File: src/rtl/junction_turn_sequencer.sv
// Junction manoeuvre sequencer: drives the H-bridge through CLEAR/TURN/SETTLE using encoder feedback.
// Optional encoder glitch filter enabled by defining JTS_ENC_DEBOUNCE_EN.
module junction_turn_sequencer #(
  parameter int CNT_W           = 16,
  parameter int CLEAR_PULSES    = 20,
  parameter int TURN90_PULSES   = 40,
  parameter int TURN180_PULSES  = 80,
  parameter int SETTLE_CYCLES   = 2_500_000,
  parameter int TIMEOUT_CYCLES  = 100_000_000,
  parameter int DEBOUNCE_CYCLES = 500
) (
  input  logic       clk,
  input  logic       rst,
  input  logic       start,
  input  logic [2:0] dir,
  input  logic       abort,
  input  logic       shaftPulseL,
  input  logic       shaftPulseR,
  input  logic       pwmDrive,
  input  logic       pwmTurn,
  output logic       hbEnA,
  output logic       hbEnB,
  output logic       hbIn1,
  output logic       hbIn2,
  output logic       hbIn3,
  output logic       hbIn4,
  output logic       busy,
  output logic       done,
  output logic       fault
);

  localparam int WD_W = (TIMEOUT_CYCLES < 1) ? 1 : $clog2(TIMEOUT_CYCLES + 1);
  localparam int ST_W = (SETTLE_CYCLES < 1) ? 1 : $clog2(SETTLE_CYCLES + 1);

  localparam logic [CNT_W-1:0] CLR_T  = CNT_W'(CLEAR_PULSES);
  localparam logic [CNT_W-1:0] T90_T  = CNT_W'(TURN90_PULSES);
  localparam logic [CNT_W-1:0] T180_T = CNT_W'(TURN180_PULSES);
  localparam logic [WD_W-1:0]  WD_MAX = {WD_W{1'b1}};

  localparam logic [2:0] D_STRAIGHT = 3'b000;
  localparam logic [2:0] D_LEFT     = 3'b001;
  localparam logic [2:0] D_RIGHT    = 3'b010;
  localparam logic [2:0] D_BACK     = 3'b011;

  localparam logic [3:0] IN_FWD   = 4'b0110;
  localparam logic [3:0] IN_PIVL  = 4'b1010;
  localparam logic [3:0] IN_PIVR  = 4'b0101;
  localparam logic [3:0] IN_BRAKE = 4'b0000;

  typedef enum logic [2:0] {
    S_IDLE, S_CLEAR, S_TURN, S_SETTLE, S_DONE, S_HALT, S_FAULT
  } state_t;

  function automatic logic [CNT_W-1:0] sat_cnt(input logic [CNT_W-1:0] c,
                                               input logic             inc,
                                               input logic [CNT_W-1:0] tgt);
    if (inc && (c < tgt)) return c + 1'b1;
    return c;
  endfunction

  function automatic logic [WD_W-1:0] sat_wd(input logic [WD_W-1:0] w);
    if (w == WD_MAX) return w;
    return w + 1'b1;
  endfunction

  // Encoder stage p0/p1: two-flop synchronizer; bit 0 = left, bit 1 = right
  logic [1:0] enc_p0_q, enc_p1_q, lvl_prev_q, enc_lvl, enc_edge;

  always_ff @(posedge clk) begin
    if (rst) begin
      enc_p0_q   <= '0;
      enc_p1_q   <= '0;
      lvl_prev_q <= '0;
    end else begin
      enc_p0_q   <= {shaftPulseR, shaftPulseL};
      enc_p1_q   <= enc_p0_q;
      lvl_prev_q <= enc_lvl;
    end
  end

`ifdef JTS_ENC_DEBOUNCE_EN
  localparam int DB_W = (DEBOUNCE_CYCLES < 1) ? 1 : $clog2(DEBOUNCE_CYCLES + 1);

  // Filter stage: level is accepted only after staying different for the whole window
  logic [1:0]           filt_q, filt_d;
  logic [1:0][DB_W-1:0] db_q, db_d;

  always_comb begin
    filt_d = filt_q;
    db_d   = db_q;
    for (int i = 0; i < 2; i++) begin
      if (enc_p1_q[i] == filt_q[i]) begin
        db_d[i] = '0;
      end else if (int'(db_q[i]) + 1 >= DEBOUNCE_CYCLES) begin
        filt_d[i] = enc_p1_q[i];
        db_d[i]   = '0;
      end else begin
        db_d[i] = db_q[i] + 1'b1;
      end
    end
  end

  always_ff @(posedge clk) begin
    if (rst) begin
      filt_q <= '0;
      db_q   <= '0;
    end else begin
      filt_q <= filt_d;
      db_q   <= db_d;
    end
  end

  assign enc_lvl = filt_q;
`else
  assign enc_lvl = enc_p1_q;
`endif

  // Edge stage: rising edge of the (possibly filtered) level, consumed by the counters
  assign enc_edge = enc_lvl & ~lvl_prev_q;

  state_t            state_q, state_d;
  logic [2:0]        dir_q, dir_d;
  logic [CNT_W-1:0]  cnt_l_q, cnt_l_d, cnt_r_q, cnt_r_d;
  logic [WD_W-1:0]   wd_q, wd_d;
  logic [ST_W-1:0]   st_q, st_d;
  logic [3:0]        in_q, in_d;
  logic              en_a_q, en_a_d, en_b_q, en_b_d;
  logic              busy_q, busy_d, done_q, done_d, fault_q, fault_d;
  logic [CNT_W-1:0]  tgt_cur, tgt_next;
  logic              reach_l, reach_r;

  assign tgt_cur = (state_q == S_CLEAR) ? CLR_T : ((dir_q == D_BACK) ? T180_T : T90_T);
  assign reach_l = (cnt_l_q >= tgt_cur);
  assign reach_r = (cnt_r_q >= tgt_cur);

  always_comb begin
    state_d = state_q;
    dir_d   = dir_q;
    cnt_l_d = cnt_l_q;
    cnt_r_d = cnt_r_q;
    wd_d    = wd_q;
    st_d    = st_q;

    case (state_q)
      S_IDLE: begin
        if (start) begin
          dir_d   = dir;
          cnt_l_d = '0;
          cnt_r_d = '0;
          wd_d    = '0;
          case (dir)
            D_STRAIGHT, D_LEFT, D_RIGHT: state_d = S_CLEAR;
            D_BACK:                      state_d = S_TURN;
            default:                     state_d = S_HALT;
          endcase
        end
      end
      S_CLEAR, S_TURN: begin
        cnt_l_d = sat_cnt(cnt_l_q, enc_edge[0], tgt_cur);
        cnt_r_d = sat_cnt(cnt_r_q, enc_edge[1], tgt_cur);
        wd_d    = sat_wd(wd_q);
        if (reach_l && reach_r) begin
          cnt_l_d = '0;
          cnt_r_d = '0;
          wd_d    = '0;
          st_d    = '0;
          if (state_q == S_CLEAR && dir_q != D_STRAIGHT) state_d = S_TURN;
          else                                            state_d = S_SETTLE;
        end else if (int'(wd_q) + 1 >= TIMEOUT_CYCLES) begin
          state_d = S_FAULT;
        end
      end
      S_SETTLE: begin
        if (int'(st_q) + 1 >= SETTLE_CYCLES) state_d = S_DONE;
        else                                 st_d    = st_q + 1'b1;
      end
      S_DONE:  state_d = S_IDLE;
      S_HALT:  state_d = S_HALT;
      S_FAULT: state_d = S_FAULT;
      default: state_d = S_IDLE;
    endcase

    // Abort beats everything, including a simultaneous start, except a latched fault
    if (abort && state_q != S_FAULT) begin
      state_d = S_IDLE;
      cnt_l_d = '0;
      cnt_r_d = '0;
      wd_d    = '0;
      st_d    = '0;
    end
  end

  // Output stage: drive decoded from the next state so outputs are registered with it
  assign tgt_next = (state_d == S_CLEAR) ? CLR_T : ((dir_d == D_BACK) ? T180_T : T90_T);

  always_comb begin
    in_d   = IN_BRAKE;
    en_a_d = 1'b0;
    en_b_d = 1'b0;
    case (state_d)
      S_CLEAR: begin
        in_d   = IN_FWD;
        en_a_d = pwmDrive && (cnt_l_d < tgt_next);
        en_b_d = pwmDrive && (cnt_r_d < tgt_next);
      end
      S_TURN: begin
        in_d   = (dir_d == D_LEFT) ? IN_PIVL : IN_PIVR;
        en_a_d = pwmTurn && (cnt_l_d < tgt_next);
        en_b_d = pwmTurn && (cnt_r_d < tgt_next);
      end
      default: ;
    endcase
    busy_d  = (state_d != S_IDLE) && (state_d != S_FAULT);
    done_d  = (state_d == S_DONE);
    fault_d = (state_d == S_FAULT);
  end

  always_ff @(posedge clk) begin
    if (rst) begin
      state_q <= S_IDLE;
      dir_q   <= '0;
      cnt_l_q <= '0;
      cnt_r_q <= '0;
      wd_q    <= '0;
      st_q    <= '0;
      in_q    <= IN_BRAKE;
      en_a_q  <= 1'b0;
      en_b_q  <= 1'b0;
      busy_q  <= 1'b0;
      done_q  <= 1'b0;
      fault_q <= 1'b0;
    end else begin
      state_q <= state_d;
      dir_q   <= dir_d;
      cnt_l_q <= cnt_l_d;
      cnt_r_q <= cnt_r_d;
      wd_q    <= wd_d;
      st_q    <= st_d;
      in_q    <= in_d;
      en_a_q  <= en_a_d;
      en_b_q  <= en_b_d;
      busy_q  <= busy_d;
      done_q  <= done_d;
      fault_q <= fault_d;
    end
  end

  assign hbEnA = en_a_q;
  assign hbEnB = en_b_q;
  assign hbIn1 = in_q[3];
  assign hbIn2 = in_q[2];
  assign hbIn3 = in_q[1];
  assign hbIn4 = in_q[0];
  assign busy  = busy_q;
  assign done  = done_q;
  assign fault = fault_q;

endmodule

File: config.mk
export PLATFORM = asap7
export DESIGN_NAME = junction_turn_sequencer
export DESIGN_NICKNAME = d
export VERILOG_FILES = /design/src/rtl/junction_turn_sequencer.sv
export SDC_FILE = /design/constraint.sdc
export NUM_CORES = 1
export LEC_CHECK = 0
export ABC_AREA = 0
export BUFFER_PORTS_ARGS = -buffer_cell BUFx2_ASAP7_75t_R
export CORE_MARGIN = 1
export CORE_UTILIZATION = 24
export CORNER = TC
export CTS_CLUSTER_DIAMETER = 8
export CTS_CLUSTER_SIZE = 25
export DETAILED_ROUTE_END_ITERATION = 8
export GPL_TIMING_DRIVEN = 0
export PLACE_DENSITY = 0.42
export REMOVE_ABC_BUFFERS = 1
export SLEW_MARGIN = 30
export SYNTH_ARGS = -nofsm -noshare
export SYNTH_HDL_FRONTEND = slang
export SYNTH_SLANG_ARGS = --single-unit
File: constraint.sdc
# times in ps, capacitances in fF
create_clock -name clk -period 740 [get_ports clk]
set_input_delay 37 -clock clk [delete_from_list [all_inputs] [get_ports clk]]
set_output_delay 37 -clock clk [all_outputs]
set_load 10 [all_outputs]
== After elaboration in Yosys (flattened, before gate mapping) ==
Index checks and enable logic that the tools add are counted.

* Register bits after elaboration: 102
* Bits of input ports: 11
* Output and inout bits: 9
* Logic and storage cells: 117

* Add/subtract/negate cells: 6
* $lt $le $gt $ge: 8
* Equality and inequality tests: 22
* Muxes and demuxes: 43
* Bitwise gates (word level): 2
* Reduce and logical (&&, ||, !) cells: 21

{| class="wikitable"
|+ Operators by type and width
! cell !! number
|-
| $mux 16 || 10
|-
| $mux 27 || 3
|-
| $lt 16x7->1 || 4
|-
| $pmux 16 s2 || 2
|-
| $pmux 27 s2 || 1
|-
| $mux 22 || 2
|-
| $pmux 22 s2 || 1
|-
| $add 16x1->16 const B || 2
|-
| $ge 16x7->1 || 2
|-
| $add 27x1->28 const B || 1
|-
| $ge 28x27->1 const B || 1
|-
| $mux 7 || 4
|-
| $add 27x1->27 const B || 1
|-
| $eq 27x27->1 const B || 1
|-
| $add 22x1->23 const B || 1
|-
| $ge 23x22->1 const B || 1
|-
| $add 22x1->22 const B || 1
|-
| $eq 3x2->1 const B || 7
|-
| $mux 3 || 7
|-
| $pmux 3 s5 || 1
|-
| $eq 3x1->1 const B || 4
|-
| $eq 3x3->1 const B || 4
|-
| $logic_and 1x1->1 || 10
|-
| $pmux 4 s2 || 1
|-
| other kinds (15) || 30
|}

== Depth between registers and ports, before layout ==
* Depth after elaboration: 14
* Gate-level depth with buffers: 12
* Mapped depth without buffers: 10

== Worst setup path before layout ==
No wires, ideal clock.

* Path kind: register to register
* Start: register st_q[2]
* End: register en_a_q, in the netlist hbEnA
* Library setup time: 20.5 ps
* Arrival: 473.6 ps
* Data required time: 719.5 ps
* Slack: 245.9 ps
* Stages on the path, launching flop included: 12
* Buffers on the path: 1
* Period minus slack after synthesis: 494.1 ps
* Cell sequence: DFFHQNx1 -> OR5x1 -> BUFx6f -> OR3x1 -> OR5x1 -> OA211x2 -> OA211x2 -> OA31x2 -> AO221x1 -> OR4x1 -> NAND3x1 -> AND4x2

* Word-level cells in the longest chain between the ends: 10
* Elaborated cells on any way between the ends: 12
* Classes of those cells: add/sub (1); order compare (2); eq/ne (2); mux (5); reduce/logical (2)

{| class="wikitable"
|+ Ends and longest elaborated chain
! what !! line !! text
|-
| start, declared || 125 || <nowiki>logic [ST_W-1:0] st_q, st_d;</nowiki>
|-
| start signal, assigned || 238 || <nowiki>st_q <= st_d;</nowiki>
|-
| $add 22x1->23 * || 174 || <nowiki>if (int'(st_q) + 1 >= SETTLE_CYCLES) state_d = S_DONE;</nowiki>
|-
| $ge 23x22->1 * || 174 ||
|-
| $mux 3 * || 174 ||
|-
| $pmux 3 s5 * || 144 || <nowiki>case (state_q)</nowiki>
|-
| $mux 3 * || 184 || <nowiki>if (abort && state_q != S_FAULT) begin</nowiki>
|-
| $eq 3x1->1 || 194, 200 ||
|-
| $mux 7 || 194 || <nowiki>assign tgt_next = (state_d == S_CLEAR) ? CLR_T : ((dir_d == D_BACK) ? T180_T : T90_T);</nowiki>
|-
| $lt 16x7->1 || 203, 208 ||
|-
| $logic_and 1x1->1, on equally long branches || 208, 203 ||
|-
| $pmux 1 s2 * || 200 || <nowiki>case (state_d)</nowiki>
|-
| end signal, assigned || 240 || <nowiki>en_a_q <= en_a_d;</nowiki>
|-
| end, declared || 127 || <nowiki>logic en_a_q, en_a_d, en_b_q, en_b_d;</nowiki>
|}

Every way passes the cells marked *; elsewhere a longest branch is shown, timed or not.
A chain may end at the register's enable or synchronous reset.

== Worst setup path after layout ==
* Start: register st_q[2]
* End: register st_q[20]

* Word-level cells in the longest chain between the ends: 4
* Elaborated cells on any way between the ends: 7
* Classes of those cells: add/sub (2); order compare (1); eq/ne (1); mux (2); reduce/logical (1)

{| class="wikitable"
|+ Ends and longest elaborated chain
! what !! line
|-
| $add 22x1->23 || 174
|-
| $ge 23x22->1 || 174
|-
| $ne 2x2->1 (no source line) || -
|-
| $reduce_and 3->1 (no source line) || -
|}

Parallel ways exist; a longest one is shown, timed or not. The select of a mux whose other input is x is not followed.

==> metrics.md <==
| Metric | Value |
|---|---|
| Core Util, Final | between 20% and 30% |
| Gate Count Post-Synth | 705 |
| Min Clock Period, post-route | between 600 and 700 ps |
| Grt M4 use | 1.45% |
| Post-synthesis sequential area ratio | 34.4% |
| PostCTS Resize Cnt | 0 |
| Final setup skew | a little over 6 ps |
| Routed vias | just over 6000 |
| Vertical extent of the die | 21.0 um |
| Global routing usage summed across all routing layers | 5.20% |
| Reg power frac | 57.2% |
| Input/output buffers | 19 |
| RSZ-0062 raised after global routing | false |
| Clock tree from TritonCTS | done |
| Post-layout total power | 0.287 mW |
| Max stage delay cell, worst path | OR5x1 |
| Fraction of layout instances using a drive strength above 1 | 27.1% |
| Global-route wire length before repair | 2880 um |
| PD cells | about 3100 mW/mm2 |
| Critical Path Source Type | flip-flop |
| Final worst-path setup slack | 138 ps |
| Hold Path Class | in -> reg |
| GR peak layer | M2 |
| Number of flip-flops and latches in the synthesized netlist | 102 |
| CP arrival | 661 ps |
| Final global-route overflow total | 0 |
| Dpl hpwl | 1260 um |
| Clock Latency Late Sink | 73 ps |
| Avg WL per Cell | about 2.2 um |
| Source of the worst register-to-register timing path | st_q[2] |
| Via-per-instance ratio | 7.12 |
| Share of power burned in combinational logic | 9.5% |
| GR M3 Demand/Resource | 9.54% |
| Core Box Area | 352 um2 |
| Terminating pin of the worst hold path | enc_p0_q[0] |
| Worst Path Class, Setup | reg -> reg |
| Total negative slack | 0 ps |
| Crit. End Element | flip-flop |
| Status | finished, final reports clean |
| Wire length on M3 | 835 um |
| CTS sink count | a little over 100 |
| Pin count of the biggest net entering global routing | 51 |
| Maximum frequency from static timing analysis | ~1.7 GHz |
| Total net switching power | 0.0852 mW |
| GPL Wtd Cong | between 0.5 and 0.6 |
| Total number of H-tree levels | 3 |
| Crit-path max cell delay | between 80 and 90 ps |
| Standby leakage power | 83.6 nW |
| Violation count after the first detailed-route iteration | 143 |
| Number of max-capacitance violations reported | 0 |
| 1st-pass router iterations | 4 |
| Vias in the first global route | around 5500 |
| Crit path max fanout | 23 |
| Overall die area | between 400 and 500 um2 |
| Hold Crit Depth | 4 |
| Final clock period utilization by the worst path | 81.4% |
| Initial core utilization | 24.6% |
| Data required time at the worst endpoint | 798 ps |
| Worst setup path startpoint | st_q[2] |
| Most common cell in the netlist | DFFHQNx1 |
| Worst IR Drop VDD | 0.000835 V |
| Critical path buffers and inverters | 2 |
| Wire length on M4 | 71 um |
| Actual slew at the worst max-slew pin | roughly 190 ps |
| Top cell type by total area after synthesis | DFFHQNx1 |
| Net switching fraction of the power | ~30% |
| Delay-heaviest family, CP | compound AO/OA/AOI/OAI gates |
| Worst reg2reg setup slack | roughly 140 ps |
| Final hold vios | 0 |
| Hold Startpoint | shaftPulseL |
| Most frequently used flop master after synthesis | DFFHQNx1 |
| Bufs on Longest Clock Path | 2 |
| Fin nets | 722 |
| CP Cell Sequence | OR5x1 > OR3x1 > OR5x1 > OA211x2 > OA211x2 > OA31x2 > AO21x1 > BUFx6f > BUFx6f > OA21x2 > NOR2x1 > OA21x2 |
| Worst slack, placed | 140 ps |
| Routed length on M2 | between 900 and 1000 um |
| Worst rel slew slack | 40.0% |
| Top post-synthesis cells by count | DFFHQNx1, INVx1, NOR2x1, OA21x2, AO21x1 |
| Mean Syn Cell Area | 0.123 um2 |
| Antenna viol nets, final | 0 |
| Worst r2r dst | st_q[20] |
| Die Wd | around 21 um |
| Count of boundary I/O pins | 20 |
| Share of flip-flops with an asynchronous set or reset after synthesis | 0% |
| Total wirelength of the detailed-routed design | roughly 1800 um |
| Distinct cell type count of the synthesized netlist | 39 |
| Design internal power | about 0.20 mW |
| Synth top area share | 34.4% |
| Global routing M2 resource utilization | about an eighth |
| Length in cells of the worst reg-to-reg path | 12 |
| Antenna diode count | 0 |
| Post-CTS clock slew at the launch and capture registers of the worst setup and hold paths | 35 ps |
| Area of the mapped netlist | 86.4 um2 |
| Final number of max-transition violations | 0 |
| CTS Root Buffer Type | BUFx4 |
| Number of buffers inserted during clock tree synthesis | 9 |
| Remaining design rule violation count | 0 |
| Worst hold margin | 11.2 ps |
| Yosys Warn Count | 1 |
| Number of rows in the core area | 69 |
| # setup viols final | 0 |
| Area contributors post-synth | DFFHQNx1, OA21x2, NOR2x1 |
| Clock network power share | 33.3% |
| Layout area overhead | 7.03% |
## worst reg2reg max path, stage by stage (launching register included)
cell and delay, ps:
DFFHQNx1 73, OR5x1 86, OR3x1 48, OR5x1 58, OA211x2 40, OA211x2 42
OA31x2 60, AO21x1 67, BUFx6f 37, BUFx6f 25, OA21x2 22, NOR2x1 10
OA21x2 21
## registers in the layout, indices dropped and copies added (netlist names)
register    flops
hbEnA           1
cnt_r_q        16
dir_q           3
st_q           22
busy            1
hbEnB           1
done            1
state_q         3
fault           1
lvl_prev_q      2
enc_p0_q        2
wd_q           27
cnt_l_q        16
enc_lvl         2
in_q            4
## final cells by class
| type | count | area, um2 |
|---|---|---|
| inverters | 64 | 2.80 |
| repair buffers | 33 | 2.70 |
| clock buffers | 9 | 0.919 |
| clock inverters | 7 | 1.41 |
| multi-input cells | 501 | 50.9 |
| well taps | 138 | 4.02 |
| flip-flops and latches | 102 | 29.7 |
| fillers | 1620 | 260 |
## stage by stage
step / area [um2] / std cells
floorplan: 83.5 / 667
global placement: 88.9 / 824
detailed placement: 89.2 / 826
CTS: 92.2 / 852
global route: 92.5 / 854
finish: 92.5 / 854
## metal layers
| metal | vias to the layer above | share of wire, % |
|---|---|---|
| M7 | - | 0 |
| M1 | 2499 | - |
| M3 | 132 | 45 |
| M4 | 20 | 3.9 |
| M6 | 0 | 0 |
| M5 | 2 | 1.4 |
| M2 | 3430 | 49 |
## layout by cell type, fill, tap and decap left out, drive strengths merged
cell type,instances
XNOR2,5
INV,68
AOI211,3
NOR2,64
NAND3,4
AO32,12
CKINVDC,3
AND2,39
DFFHQN,102
AND3,49
OA22,2
NOR3,9
AO21,53
NAND2,33
AND5,5
OA31,1
OAI22,2
AND4,17
OA211,18
OR4,21
AO221,2
AO22,2
AO31,2
BUF,42
OR5,7
OR3,31
AOI221,2
OA21,59
XOR2,1
AOI22,2
OAI21,25
OR2,13
AOI21,18
## kinds of logic after synthesis
kind of cell / after synthesis / share of synthesized area (%)
AO/OA/AOI/OAI: 203 / 25.7
XOR/XNOR: 6 / 1.11
buffers and inverters: 102 / 6.68
flip-flops: 102 / 34.4
AND/OR/NAND/NOR: 292 / 32.1
## how the worst max path moves through the flow
| stage | slack [ps] | to | cells after the start |
|---|---|---|---|
| 3_3_place_gp | 120 | st_q[19] | 10 |
| 6_report | 138 | st_q[20] | 12 |
| 3_5_place_dp | 140 | st_q[19] | 12 |
| 2_1_floorplan | 186 | st_q[7] | 10 |
| 5_1_grt | 118 | st_q[20] | 12 |
| 4_1_cts | 136 | st_q[20] | 12 |
## power by group through the flow
stage / sequential, mW / clock [mW] / combinational, mW
detailed placement: 0.172 / 0 / 0.0264
CTS: 0.164 / 0.0990 / 0.0273
floorplan: 0.172 / 0 / 0.0207
global route: 0.164 / 0.104 / 0.0290
global placement: 0.172 / 0 / 0.0264
finish: 0.164 / 0.0957 / 0.0274
## timing repair
action                     in CTS  in global routing
hold buffers                   10                  0
setup buffers                   0                  0
hold endpoints to repair       10                  0
setup endpoints to repair       0                  0
Power figures use the tool's default switching activity.
